`config.mk`:
```
export PLATFORM = asap7
export DESIGN_NAME = glitch_sweep
export DESIGN_NICKNAME = d
export VERILOG_FILES = /design/src/rtl/glitch_pkg.sv /design/src/rtl/sweep_counter.sv /design/src/rtl/glitch_sweep.sv
export SDC_FILE = /design/constraint.sdc
export NUM_CORES = 1
export LEC_CHECK = 0
export BUFFER_PORTS_ARGS = -buffer_cell BUFx3_ASAP7_75t_R
export CORE_MARGIN = 1.5
export CORE_UTILIZATION = 40
export CORNER = WC
export DETAILED_ROUTE_END_ITERATION = 16
export PLACE_DENSITY = 0.64
export SLEW_MARGIN = 40
export SYNTH_ARGS = -nofsm -noshare
export SYNTH_HDL_FRONTEND = slang
export SYNTH_HIERARCHICAL = 1
export SYNTH_MINIMUM_KEEP_SIZE = 0
export SYNTH_SLANG_ARGS = --single-unit
```
`constraint.sdc`:
```
# times in ps, capacitances in fF
create_clock -name clk -period 3720 [get_ports clk]
set_input_delay 372 -clock clk [delete_from_list [all_inputs] [get_ports clk]]
set_output_delay 372 -clock clk [all_outputs]
set_load 2 [all_outputs]
```
`src/rtl/glitch_pkg.sv`:
```
// -----------------------------------------------------------------------------
// glitch_pkg
// Shared definitions for the glitch sweep controller: the FSM state encoding,
// the default settle / timeout cycle counts and a small step helper.
// -----------------------------------------------------------------------------
package glitch_pkg;

    typedef enum logic [2:0] {
        ST_IDLE      = 3'd0,
        ST_ARM       = 3'd1,
        ST_WAIT_DONE = 3'd2,
        ST_SETTLE    = 3'd3,
        ST_SAMPLE    = 3'd4,
        ST_ADVANCE   = 3'd5,
        ST_FINISH    = 3'd6
    } state_t;

    localparam logic [31:0] SETTLE_CYCLES_DEFAULT  = 32'd1000;
    localparam logic [31:0] TIMEOUT_CYCLES_DEFAULT = 32'd12_000_000;

    // A zero step would stall the sweep forever, so it behaves as a step of 1.
    function automatic logic [31:0] nonzero_step(input logic [31:0] step);
        return (step == 32'd0) ? 32'd1 : step;
    endfunction

endpackage

```
`src/rtl/sweep_counter.sv`:
```
// -----------------------------------------------------------------------------
// sweep_counter
// Combinational step-and-compare unit for one sweep axis (delay or width).
// Adds the (nonzero) step to the current value and reports whether the result
// has left the range, either by exceeding the maximum or by carrying out of
// 32 bits. The caller decides whether to wrap back to the minimum or stop.
//
// Ports:
//   i_value  current axis value
//   i_step   step size (0 behaves as 1)
//   i_max    inclusive upper bound of the axis
//   o_next   i_value + step, truncated to 32 bits
//   o_past   next value is outside the range (above i_max or wrapped)
// -----------------------------------------------------------------------------
module sweep_counter
    import glitch_pkg::*;
(
    input  logic [31:0] i_value,
    input  logic [31:0] i_step,
    input  logic [31:0] i_max,
    output logic [31:0] o_next,
    output logic        o_past
);

    logic [32:0] w_sum;

    assign w_sum  = {1'b0, i_value} + {1'b0, nonzero_step(i_step)};
    assign o_next = w_sum[31:0];
    // The carry bit catches ranges ending near 32'hFFFFFFFF that would
    // otherwise wrap back into low values and look "in range" again.
    assign o_past = w_sum[32] | (w_sum[31:0] > i_max);

endmodule

```
`src/rtl/glitch_sweep.sv`:
```
// -----------------------------------------------------------------------------
// glitch_sweep
// Sweeps a fault-injection campaign over a 2-D grid of (delay, width) points.
// Delay is the inner loop, width the outer loop; each point is attempted a
// configurable number of times. Every attempt issues one arm pulse, waits for
// a rising edge of glitch_done (or a timeout), lets the target settle, then
// reports the target response through a one-cycle result pulse.
//
// Ports:
//   clk, reset                   clock, synchronous active-high reset
//   start, abort                 one-cycle control pulses
//   delay_min/max/step           inner-loop range, latched on start
//   width_min/max/step           outer-loop range, latched on start
//   attempts                     glitches per point (0 behaves as 1)
//   glitch_done                  done level from the pulse stage
//   success_in                   target response, sampled once per attempt
//   delay_length, pulse_length   current point driven downstream
//   arm                          one-cycle glitch command
//   busy                         sweep in progress
//   sweep_done                   one-cycle end-of-sweep pulse
//   result_valid                 one-cycle pulse per finished attempt
//   result_success/timeout       attempt outcome, qualified by result_valid
// -----------------------------------------------------------------------------
module glitch_sweep
    import glitch_pkg::*;
#(
    parameter logic [31:0] SETTLE_CYCLES  = SETTLE_CYCLES_DEFAULT,
    parameter logic [31:0] TIMEOUT_CYCLES = TIMEOUT_CYCLES_DEFAULT
) (
    input  logic        clk,
    input  logic        reset,
    input  logic        start,
    input  logic        abort,
    input  logic [31:0] delay_min,
    input  logic [31:0] delay_max,
    input  logic [31:0] delay_step,
    input  logic [31:0] width_min,
    input  logic [31:0] width_max,
    input  logic [31:0] width_step,
    input  logic [7:0]  attempts,
    input  logic        glitch_done,
    input  logic        success_in,
    output logic [31:0] delay_length,
    output logic [31:0] pulse_length,
    output logic        arm,
    output logic        busy,
    output logic        sweep_done,
    output logic        result_valid,
    output logic        result_success,
    output logic        result_timeout
);

    state_t      r_state;
    state_t      w_state_next;

    logic [31:0] r_delay;
    logic [31:0] r_width;
    logic [31:0] r_dmin;
    logic [31:0] r_dmax;
    logic [31:0] r_dstep;
    logic [31:0] r_wmax;
    logic [31:0] r_wstep;
    logic [7:0]  r_attempts;
    logic [7:0]  r_att_cnt;
    logic [31:0] r_cnt;        // timeout counter in WAIT_DONE, settle counter in SETTLE
    logic        r_timeout;
    logic        r_done_prev;

    logic [32:0] w_cnt_inc;
    logic [8:0]  w_att_inc;
    logic [7:0]  w_att_eff;
    logic        w_point_done;
    logic        w_done_rise;
    logic        w_range_empty;
    logic        w_start_ok;
    logic [31:0] w_delay_next;
    logic        w_delay_past;
    logic [31:0] w_width_next;
    logic        w_width_past;

    sweep_counter u_delay_cnt (
        .i_value (r_delay),
        .i_step  (r_dstep),
        .i_max   (r_dmax),
        .o_next  (w_delay_next),
        .o_past  (w_delay_past)
    );

    sweep_counter u_width_cnt (
        .i_value (r_width),
        .i_step  (r_wstep),
        .i_max   (r_wmax),
        .o_next  (w_width_next),
        .o_past  (w_width_past)
    );

    assign w_cnt_inc     = {1'b0, r_cnt} + 33'd1;
    assign w_att_eff     = (r_attempts == 8'd0) ? 8'd1 : r_attempts;
    assign w_att_inc     = {1'b0, r_att_cnt} + 9'd1;
    assign w_point_done  = (w_att_inc >= {1'b0, w_att_eff});
    // r_done_prev holds the level seen in the previous cycle (including the
    // ARM cycle), so a level already high on entry never looks like an edge.
    assign w_done_rise   = glitch_done & ~r_done_prev;
    assign w_range_empty = (delay_min > delay_max) | (width_min > width_max);
    // A start coinciding with abort is dropped.
    assign w_start_ok    = start & ~abort;

    always_comb begin
        w_state_next = r_state;
        case (r_state)
            ST_IDLE: begin
                if (w_start_ok) begin
                    w_state_next = w_range_empty ? ST_FINISH : ST_ARM;
                end
            end
            ST_ARM: begin
                w_state_next = ST_WAIT_DONE;
            end
            ST_WAIT_DONE: begin
                if (w_done_rise) begin
                    w_state_next = ST_SETTLE;
                end else if (w_cnt_inc >= {1'b0, TIMEOUT_CYCLES}) begin
                    w_state_next = ST_SAMPLE;
                end
            end
            ST_SETTLE: begin
                if (w_cnt_inc >= {1'b0, SETTLE_CYCLES}) begin
                    w_state_next = ST_SAMPLE;
                end
            end
            ST_SAMPLE: begin
                w_state_next = ST_ADVANCE;
            end
            ST_ADVANCE: begin
                if (w_point_done && w_delay_past && w_width_past) begin
                    w_state_next = ST_FINISH;
                end else begin
                    w_state_next = ST_ARM;
                end
            end
            ST_FINISH: begin
                w_state_next = ST_IDLE;
            end
            default: begin
                w_state_next = ST_IDLE;
            end
        endcase
        // Abort overrides every other transition of a running sweep.
        if (abort && (r_state != ST_IDLE) && (r_state != ST_FINISH)) begin
            w_state_next = ST_FINISH;
        end
    end

    always_ff @(posedge clk) begin
        if (reset) begin
            r_state     <= ST_IDLE;
            r_delay     <= 32'd0;
            r_width     <= 32'd0;
            r_dmin      <= 32'd0;
            r_dmax      <= 32'd0;
            r_dstep     <= 32'd0;
            r_wmax      <= 32'd0;
            r_wstep     <= 32'd0;
            r_attempts  <= 8'd0;
            r_att_cnt   <= 8'd0;
            r_cnt       <= 32'd0;
            r_timeout   <= 1'b0;
            r_done_prev <= 1'b0;
        end else begin
            r_state     <= w_state_next;
            r_done_prev <= glitch_done;
            case (r_state)
                ST_IDLE: begin
                    if (w_start_ok) begin
                        r_dmin     <= delay_min;
                        r_dmax     <= delay_max;
                        r_dstep    <= delay_step;
                        r_wmax     <= width_max;
                        r_wstep    <= width_step;
                        r_attempts <= attempts;
                        r_delay    <= delay_min;
                        r_width    <= width_min;
                        r_att_cnt  <= 8'd0;
                    end
                end
                ST_ARM: begin
                    r_cnt     <= 32'd0;
                    r_timeout <= 1'b0;
                end
                ST_WAIT_DONE: begin
                    if (w_done_rise) begin
                        r_cnt <= 32'd0;
                    end else begin
                        r_cnt <= w_cnt_inc[31:0];
                        if (w_cnt_inc >= {1'b0, TIMEOUT_CYCLES}) begin
                            r_timeout <= 1'b1;
                        end
                    end
                end
                ST_SETTLE: begin
                    r_cnt <= w_cnt_inc[31:0];
                end
                ST_ADVANCE: begin
                    // Only move to the next point when another attempt follows;
                    // at sweep end (or abort) the last point stays on the outputs.
                    if (w_state_next == ST_ARM) begin
                        if (!w_point_done) begin
                            r_att_cnt <= w_att_inc[7:0];
                        end else begin
                            r_att_cnt <= 8'd0;
                            if (!w_delay_past) begin
                                r_delay <= w_delay_next;
                            end else begin
                                r_delay <= r_dmin;
                                r_width <= w_width_next;
                            end
                        end
                    end
                end
                default: begin
                end
            endcase
        end
    end

    assign delay_length   = r_delay;
    assign pulse_length   = r_width;
    assign arm            = (r_state == ST_ARM);
    assign busy           = (r_state != ST_IDLE) && (r_state != ST_FINISH);
    assign sweep_done     = (r_state == ST_FINISH);
    assign result_valid   = (r_state == ST_SAMPLE);
    assign result_success = result_valid & success_in & ~r_timeout;
    assign result_timeout = result_valid & r_timeout;

endmodule

```
==> results of run 1 <==
synth_stat cells (all sizes together), types with 11 or more instances:
cell type	count
AND2	156
OR4	49
INV	418
OA31	17
OR3	78
AOI21	49
AND3	77
NAND2	249
OR5	28
AND4	113
OAI22	15
AO32	11
AOI22	16
OA21	65
NOR2	78
OAI21	26
OR2	128
DFFHQN	277
AO21	159
AO221	38
AO22	20
NOR3	11
XNOR2	138
BUF	319
MAJ	74
OA22	15
XOR2	85
AOI211	46
OA211	256
AND5	16
worst max-delay path, delay by kind of cell, from the launching register on:
family,cells,cell delay [ps]
AND/OR/NAND/NOR,10,540
XOR/XNOR,2,113
flip-flops,1,74
AO/OA/AOI/OAI,9,394
adder cells (fa/ha/maj),2,67
buffers and inverters,7,323
per-layer routing:
metal,up-vias,part of all wire,global-route usage
M1,10567,-,-
M7,-,0,0
M3,1405,0.46,0.1947
M6,0,0,0
M5,2,0.037,0.02294
M4,219,0.084,0.02514
M2,14899,0.41,0.2358
cell families after synthesis:
logic type	count (synthesis)
xor+xnor	223
fa+ha+maj	76
simple gates	993
compound gates	769
flops	277
buf+inv	737
state kept, by name, indices dropped and copies added (netlist names):
signal,count
delay_length,32
pulse_length,32
r_cnt,32
r_dmax,32
r_dmin,32
r_dstep,32
r_wmax,32
r_wstep,32
r_att_cnt,8
r_attempts,8
r_state,3
r_done_prev,1
r_timeout,1
per-stage QoR:
step / setup WS [ps] / power [mW] / hold slack, ps / utilization
finish: 2172 / 0.3880 / 85.58 / 0.4309
global route: 2128 / 0.4020 / 88.53 / 0.4309
global placement: 2198 / 0.3230 / 85.36 / 0.4131
floorplan: 2382 / 0.3015 / 82.76 / -
detailed placement: 2183 / 0.3278 / 84.94 / 0.4186
CTS: 2172 / 0.3866 / 86.49 / 0.4278
report_power, final:
group	leakage, nW	internal, mW	switching (mW)
registers	733	0.0936	0.00691
logic	4220	0.107	0.116
clock network	163	0.0323	0.0271
how the worst max path moves through the flow:
stage | from | to | slack [ps] | depth (start not counted)
after floorplan | r_dstep[23]$_SDFFE_PP0P_ | delay_length[6]$_SDFFE_PP0P_ | 2382 | 28
after global placement | r_dstep[23]$_SDFFE_PP0P_ | delay_length[0]$_SDFFE_PP0P_ | 2198 | 28
after detailed placement | r_dstep[23]$_SDFFE_PP0P_ | delay_length[1]$_SDFFE_PP0P_ | 2183 | 30
after CTS | r_dstep[22]$_SDFFE_PP0P_ | delay_length[1]$_SDFFE_PP0P_ | 2172 | 30
after global routing | r_dstep[22]$_SDFFE_PP0P_ | delay_length[1]$_SDFFE_PP0P_ | 2128 | 30
final | r_dstep[23]$_SDFFE_PP0P_ | delay_length[1]$_SDFFE_PP0P_ | 2172 | 30
area by class of cell:
cell class	instances	share of cell area
Multi-Input combinational cell	2061	0.6111
Sequential cell	277	0.2114
Timing Repair Buffer	323	0.08702
Inverter	418	0.04807
Tap cell	276	0.02106
Clock buffer	28	0.01885
Clock inverter	5	0.002518
==> results.md, run 1 <==
* Antenna Nets Post-Route at 0
* Fin crit period at 1548 ps
* Area delta synth->final at 6.857%
* Synth Cell Area at 357.6 um^2
* Fin crit share at 0.4161
* DR vias at ~27000
* Drt drc at 0
* Post-Syn Instances at around 3100
* Setup TNS at 0 ps
* FILL cells at 4562
* Post-Syn Area per Cell at 0.1163 um^2
* CP max FO at 36
* Final std cells w/o fill at approximately 3400
* I/O Buffers at roughly 280
* Largest area contributor in the netlist: DFFHQNx1
* Die Width at around 33 um
* Critical path required time at approximately 3800 ps
* Most frequent cells in the layout: 416 x INVx1, 281 x BUFx3, 277 x DFFHQNx1
* Largest net degree at the start of global routing at between 80 and 90
* Clk Tree Root Cell: BUFx8
* Xor/xnor share of the synthesized area at 0.1001
* Length of routed wiring on M2 at 3.859 mm
* Number of synthesized register bits at ~280
* M4 wire len at 782 um
* Outcome: finished clean
* CTS tree: built
* Synth area leaders: DFFHQNx1 23%, OA211x2 8.3%, BUFx2 6.1%, XNOR2x2 6.1%, NAND2x1 6.0%
* RSZ-0062 raised after global routing: false
* IO Count at ~280
* Global placement routability congestion at just under 0.6
* Area share of and/or/nand/nor cells after synthesis at 0.2591
* Max Slew Vio Count at 0
* Reg clk slew, reported paths at 22 ps
* Most used DFF post-synth: DFFHQNx1
* Worst reg2reg setup slack at approximately 2200 ps
* RR Startpoint: r_dstep[23]$_SDFFE_PP0P_
* Skew-Pair Late Insertion Delay at around 130 ps
* Largest family of logic cells by synthesized area: compound AO/OA/AOI/OAI gates
* First-pass GRT wire length at between 10 and 15 mm
* Initial Utilization at 0.4032
* # Post-CTS Setup Buffers at 0
* WL final at 9.315 mm
* Worst path slowest cell: OR5x1
* Layout cell share with drive strength beyond 1 at 0.4383
* CTS Buf Count at 19
* Area of the multi-input gates at 233.5 um^2
* Ys Warns at 34
* Register area share after synthesis at 0.2259
* Fin area at between 300 and 400 um^2
* Clock sink count at 277
* Initial DRT Pass Iterations at 4
* Max IR drop VDD at approximately 440 uV
* All-Layer GR Usage at 0.09844
* Crit path capture type: flip-flop
* Placed Cells incl. Taps at around 3300
* Via density per instance at 7.996
* Yosys top cell area share at 0.2259
* Placed instance area at 371.3 um^2
* Detail Placement HPWL at about 7.4 mm
* Leak at approximately 5100 nW
* Setup Viol. Count Final at 0
* Fmax at between 600 and 700 MHz
* HP Class: reg -> reg
* Die ar. at ~1100 um^2
* Final hold vios at 0
* Syn nets at 3283
* Rel. slew slack at 0.4384
* Seq. cell area at a little over 80 um^2
* CTS Hold Bufs at 0
* Least-Margin Pin Slew at roughly 180 ps
* Drt wl/cell at 2.749 um
* Number of global-route vias before repair at 23651
* Worst Hold Launch: pulse_length[1]$_SDFFE_PP0P_
* M3 wire length at approximately 4.3 mm
* Die Ht at ~33 um
* Initial DRC count at 688
* Number of max-cap violations at 0
* WP data arrival at between 1500 and 2000 ps
* CP peak stage delay at 87 ps
* Nets at 3308
* Async S/R FF share, synth at 0
* Hold Path End: pulse_length[1]$_SDFFE_PP0P_
* Crit Reg-Reg Endpoint: delay_length[1]$_SDFFE_PP0P_
* Core Rows at 110
* Library cells used by synthesis at 55
* Startpoint Class: flip-flop
* CTS resizes at 0
* FF-to-FF path depth at 30
* Setup Skew at between 10 and 15 ps
* H-tree Lvls at 1
* Most common cell after layout, fill and taps aside: INVx1
* Area of the core at ~890 um^2
* Compound-gate portion of the synthesized area at 0.2655
* GR Overflow Total at 0
* Pwr Density at between 1000 and 1500 nW/um^2
* Antenna diode count at 0
* Max clock buf depth at 3
* Setup CP Type: reg -> reg
* Hold depth at 1
* Adder-cell share of the synthesized area at 0.02829
No activity file was read; power rests on OpenSTA's default activity.
==> inputs of run 2 (changes only) <==
PLACE_DENSITY = 0.66   (was 0.64)
clock period = 1420 ps   (was 3720 ps; I/O delays follow)
==> results.md, run 2 (same netlist as run 1, synthesis figures left out) <==
* CP max FO at 32 (was 36)
* Buf/Inv on CP at 5 (was 7)
* WL final at 9.136 mm (was 9.315 mm)
* Number of global-route vias before repair at 23675 (was 23651)
* CTS Hold Bufs at 0 (unchanged)
* Nets at 3322 (was 3308)
* Crit path capture type: flip-flop (unchanged)
* Antenna diode count at 0 (unchanged)
* Global placement routability congestion at 0.5847 (was 0.5932)
* Worst reg2reg setup slack at 37 ps (was 2172 ps)
* Drt drc at 0 (unchanged)
* Fmax at 723.0 MHz (was 646.0 MHz)
* Max IR drop VDD at 1265 uV (was 444.2 uV)
* GR Overflow Total at 0 (unchanged)
* Drt wl/cell at 2.686 um (was 2.749 um)
* Outcome: finished clean (unchanged)
* IO Count at 276 (unchanged)
* Antenna Nets Post-Route at 0 (unchanged)
* Layout cell share with drive strength beyond 1 at 0.4406 (was 0.4383)
* Detail Placement HPWL at 7.252 mm (was 7.364 mm)
* Crit. path cell count at 28 (was 30)
* RSZ-0062 raised after global routing: false (unchanged)
* Most frequent cells in the layout: 416 x INVx1, 284 x BUFx3, 277 x DFFHQNx1 (was 416 x INVx1, 281 x BUFx3, 277 x DFFHQNx1)
* Die Ht at 32.90 um (unchanged)
* HP Class: in -> reg (was reg -> reg)
* All-Layer GR Usage at 0.09672 (was 0.09844)
* Least-Margin Pin Slew at 172.1 ps (was 179.7 ps)
* Critical path required time at 1531 ps (was 3826 ps)
* Reg clk slew, reported paths at 24 ps (was 22 ps)
* Placed Cells incl. Taps at 3363 (was 3346)
* Initial DRT Pass Iterations at 4 (unchanged)
* Largest net degree at the start of global routing at 53 (was 83)
* Rel. slew slack at 0.4621 (was 0.4384)
* Initial DRC count at 673 (was 688)
* Setup Skew at 16.28 ps (was 12.27 ps)
* WP data arrival at 1494 ps (was 1654 ps)
* I/O Buffers at 275 (unchanged)
* Skew-Pair Late Insertion Delay at 135 ps (was 132 ps)
* Fin crit share at 0.9740 (was 0.4161)
* Worst path slowest cell: OR5x1 (unchanged)
* Setup Viol. Count Final at 0 (unchanged)
* Most common cell after layout, fill and taps aside: INVx1 (unchanged)
* Worst Hold Slack at 42.91 ps (was 85.58 ps)
* CTS tree: built (unchanged)
* Pwr Density at 2625 nW/um^2 (was 1015 nW/um^2)
* CTS Buf Count at 19 (unchanged)
* Die Width at 32.90 um (unchanged)
* Die ar. at 1082 um^2 (unchanged)
* Leak at 5121 nW (was 5115 nW)
* Via density per instance at 8.152 (was 7.996)
* Final std cells w/o fill at 3401 (was 3388)
* Final hold vios at 0 (unchanged)
* Worst path top cell family by delay: simple AND/OR/NAND/NOR gates (unchanged)
* First-pass GRT wire length at 13.48 mm (was 13.64 mm)
* Startpoint Class: flip-flop (unchanged)
* Setup TNS at 0 ps (unchanged)
* DR vias at 27724 (was 27092)
* Hold depth at 2 (was 1)
* Max clock buf depth at 3 (unchanged)
* Clk Tree Root Cell: BUFx8 (unchanged)
* Fin crit period at 1383 ps (was 1548 ps)
* Core Rows at 110 (unchanged)
* CP peak stage delay at 81 ps (was 87 ps)
* Number of max-cap violations at 0 (unchanged)
* Area delta synth->final at 6.841% (was 6.857%)
* Max Slew Vio Count at 0 (unchanged)
* Clock sink count at 277 (unchanged)
* Initial Utilization at 0.4032 (unchanged)
* Area of the core at 886.9 um^2 (unchanged)
* Setup CP Type: reg -> reg (unchanged)
* H-tree Lvls at 1 (unchanged)
* FF-to-FF path depth at 28 (was 30)
[run 2: final cells by class]
type	instances	area (um^2)
well taps	276	8.048
clock buffers	22	6.371
repair buffers	337	33.74
fillers	4458	504.8
multi-input cells	2061	233.5
inverters	418	18.37
flip-flops and latches	277	80.77
clock inverters	10	1.254
[run 2: what timing repair did]
action | CTS | global route
setup buffers | 0 | 0
endpoints found under the setup margin | 0 | 51
gates resized for setup | 0 | 5
[run 2: stage by stage]
stage	util	worst slack, ps	total power, mW	cell area, um^2
floorplan	-	81.79	0.7820	357.6
global placement	0.4147	52.51	0.8427	367.8
detailed placement	0.4203	40.66	0.8519	372.8
CTS	0.4289	34.13	1.001	380.4
global route	0.4308	1.944	1.039	382.1
finish	0.4308	36.94	1.003	382.1
[run 2: final timing paths]
path / from / endpoint
max: r_dstep[17]$_SDFFE_PP0P_ / delay_length[24]$_SDFFE_PP0P_
min: glitch_done / r_done_prev$_SDFF_PP0_
max reg2reg: r_dstep[17]$_SDFFE_PP0P_ / delay_length[24]$_SDFFE_PP0P_
min reg2reg: pulse_length[3]$_SDFFE_PP0P_ / pulse_length[3]$_SDFFE_PP0P_
[run 2: power by group]
part,leakage [nW],internal (mW),switching [mW]
Sequential,733,0.245,0.0179
Clock,156,0.0783,0.0730
Combinational,4230,0.280,0.304
Total,5120,0.603,0.395
[run 2: layer usage]
layer	global-route usage	wire, um
M6	0	0
M5	0.02228	342
M7	0	0
M2	0.2399	3760
M3	0.1866	4169
M4	0.02217	864
[run 2: worst reg2reg max path, delay by kind of cell, from the launching register on]
| family | cells | stage delay, ps |
|---|---|---|
| buf+inv | 5 | 160 |
| fa+ha+maj | 2 | 67 |
| flops | 1 | 75 |
| compound gates | 9 | 398 |
| simple gates | 10 | 548 |
| xor+xnor | 2 | 114 |
==> inputs of run 3 (changes only) <==
CAP_MARGIN = 10   (was not set)
RECOVER_POWER = 100   (was not set)
REMOVE_ABC_BUFFERS = 1   (was not set)
==> results.md, run 3 (same netlist as run 1, synthesis figures left out) <==
* P_sw at 0.3917 mW (was 0.3947 mW)
* Hold Path End: r_done_prev$_SDFF_PP0_ (unchanged)
* CTS Buf Count at 20 (was 19)
* Final hold vios at 0 (unchanged)
* Crit Reg-Reg Endpoint: pulse_length[6]$_SDFFE_PP0P_ (was delay_length[24]$_SDFFE_PP0P_)
* Most frequent cells in the layout: 416 x INVx1, 277 x DFFHQNx1, 256 x OA211x2 (was 416 x INVx1, 284 x BUFx3, 277 x DFFHQNx1)
* Leak at 5014 nW (was 5121 nW)
* Final core utilization at 0.4292 (was 0.4308)
* Internal at 0.6216 mW (was 0.6030 mW)
* Pwr Density at 2675 nW/um^2 (was 2625 nW/um^2)
* Setup CP Type: reg -> reg (unchanged)
* Rel. slew slack at -0.02925 (was 0.4621)
* Die Width at 32.90 um (unchanged)
* Worst Hold Slack at 42.49 ps (was 42.91 ps)
* Outcome: finished with violations (was finished clean)
* Startpoint Class: flip-flop (unchanged)
* Setup Viol. Count Final at 0 (unchanged)
* Gate power share at 0.573 (was 0.586)
* Initial Utilization at 0.4032 (unchanged)
* Max Slew Vio Count at 55 (was 0)
* Number of global-route vias before repair at 23961 (was 23675)
* Drt drc at 0 (unchanged)
* HP Class: in -> reg (unchanged)
* Die ar. at 1082 um^2 (unchanged)
* CP peak stage delay at 91 ps (was 81 ps)
* Sw frac at 0.3846 (was 0.3936)
* Nets at 3325 (was 3322)
* Initial DRC count at 805 (was 673)
* I/O Buffers at 275 (unchanged)
* GR Overflow Total at 0 (unchanged)
* CTS Hold Bufs at 0 (unchanged)
* Drt wl/cell at 2.688 um (was 2.686 um)
* Largest net degree at the start of global routing at 82 (was 53)
* Initial DRT Pass Iterations at 4 (unchanged)
* Detail Placement HPWL at 7.190 mm (was 7.252 mm)
* Core Rows at 110 (unchanged)
* Seq. cell area at 80.77 um^2 (unchanged)
* Die Ht at 32.90 um (unchanged)
* Area delta synth->final at 6.441% (was 6.841%)
* Area of the core at 886.9 um^2 (unchanged)
* Critical path required time at 1529 ps (was 1531 ps)
* FILL cells at 4596 (was 4458)
* CTS tree: built (unchanged)
* H-tree Lvls at 1 (unchanged)
* Global placement routability congestion at 0.6073 (was 0.5847)
* Least-Margin Pin Slew at 329.4 ps (was 172.1 ps)
* CTS resizes at 0 (unchanged)
* Crit path capture type: flip-flop (unchanged)
* Setup Skew at 13.90 ps (was 16.28 ps)
* RSZ-0062 raised after global routing: false (unchanged)
* CP max FO at 39 (was 32)
* Max IR drop VDD at 1151 uV (was 1265 uV)
* Final std cells w/o fill at 3405 (was 3401)
* Area of the multi-input gates at 233.6 um^2 (was 233.5 um^2)
* Via density per instance at 8.027 (was 8.152)
* WL final at 9.153 mm (was 9.136 mm)
* DR vias at 27332 (was 27724)
* Hold depth at 2 (unchanged)
* Most common cell after layout, fill and taps aside: INVx1 (unchanged)
* Fmax at 722.7 MHz (was 723.0 MHz)
* # Post-CTS Setup Buffers at 0 (unchanged)
* Worst Hold Launch: glitch_done (unchanged)
* Layout cell share with drive strength beyond 1 at 0.4417 (was 0.4406)
* WP data arrival at 1493 ps (was 1494 ps)
* RR Startpoint: r_dstep[26]$_SDFFE_PP0P_ (was r_dstep[17]$_SDFFE_PP0P_)
* Clk Tree Root Cell: BUFx8 (unchanged)
* Fin crit period at 1384 ps (was 1383 ps)
* Max clock buf depth at 3 (unchanged)
* Antenna diode count at 0 (unchanged)
* Flop pwr share at 0.260 (was 0.263)
* Placed instance area at 372.6 um^2 (was 372.8 um^2)
* CP most frequent cell: OR5x1
* First-pass GRT wire length at 13.56 mm (was 13.48 mm)
* Number of max-cap violations at 0 (unchanged)
* Placed Cells incl. Taps at 3362 (was 3363)
* Skew-Pair Late Insertion Delay at 132 ps (was 135 ps)
* IO Count at 276 (unchanged)
* Fin crit share at 0.9745 (was 0.9740)
* Reg clk slew, reported paths at 22 ps (was 24 ps)
* Worst reg2reg setup slack at 36 ps (was 37 ps)
* All-Layer GR Usage at 0.09748 (was 0.09672)
* FF-to-FF path depth at 25 (was 28)
* Pwr Total at 1.018 mW (was 1.003 mW)
* Worst path slowest cell: OR5x1 (unchanged)
* Fin area at 380.7 um^2 (was 382.1 um^2)
* Violated checks: slew limit
* Antenna Nets Post-Route at 0 (unchanged)
* Clock power share at 0.167 (was 0.151)
* Clock sink count at 277 (unchanged)
-- run 3: worst max-delay path by stage --
| stage | from | endpoint | slack [ps] | depth (start not counted) |
|---|---|---|---|---|
| global route | r_dstep[26]$_SDFFE_PP0P_ | pulse_length[6]$_SDFFE_PP0P_ | 2 | 25 |
| finish | r_dstep[26]$_SDFFE_PP0P_ | pulse_length[6]$_SDFFE_PP0P_ | 36 | 25 |
| detailed placement | r_dstep[26]$_SDFFE_PP0P_ | delay_length[9]$_SDFFE_PP0P_ | 29 | 28 |
| floorplan | r_state[0]$_SDFF_PP0_ | pulse_length[0]$_SDFFE_PP0P_ | -473 | 5 |
| CTS | r_dstep[26]$_SDFFE_PP0P_ | delay_length[9]$_SDFFE_PP0P_ | 27 | 28 |
| global placement | r_dstep[26]$_SDFFE_PP0P_ | delay_length[9]$_SDFFE_PP0P_ | 40 | 28 |
-- run 3: final cells by class --
| cell class | count | area share |
|---|---|---|
| Inverter | 418 | 0.04830 |
| Multi-Input combinational cell | 2061 | 0.6137 |
| Timing Repair Buffer | 339 | 0.08177 |
| Sequential cell | 277 | 0.2122 |
| Tap cell | 276 | 0.02114 |
| Clock inverter | 4 | 0.0008809 |
| Clock buffer | 30 | 0.02206 |
-- run 3: stage by stage --
| step | setup WS, ps | setup TNS, ps |
|---|---|---|
| 3_3_place_gp | 39.76 | 0 |
| 5_1_grt | 2.312 | 0 |
| 2_1_floorplan | -472.8 | -29522 |
| 4_1_cts | 27.20 | 0 |
| 3_5_place_dp | 29.06 | 0 |
| 6_report | 36.24 | 0 |
-- run 3: power by group through the flow --
stage / Clock, mW / Combinational, mW / Sequential, mW
floorplan: 0 / 0.497 / 0.267
global placement: 0 / 0.578 / 0.271
detailed placement: 0 / 0.585 / 0.270
CTS: 0.173 / 0.586 / 0.265
global route: 0.178 / 0.611 / 0.266
finish: 0.170 / 0.584 / 0.264
-- run 3: per-layer routing --
layer,GRT usage,up-vias,wire (um)
M2,0.2317,15004,3643
M3,0.1899,1495,4224
M1,-,10599,-
M4,0.02716,232,869
M6,0,0,9
M7,0,-,0
M5,0.02635,2,406
-- run 3: worst max-delay path, delay by kind of cell (launching register included) --
family	cells	cell delay (ps)
flip-flops	1	74
buffers and inverters	3	133
adder cells (fa/ha/maj)	2	66
AO/OA/AOI/OAI	8	363
AND/OR/NAND/NOR	10	585
XOR/XNOR	2	111
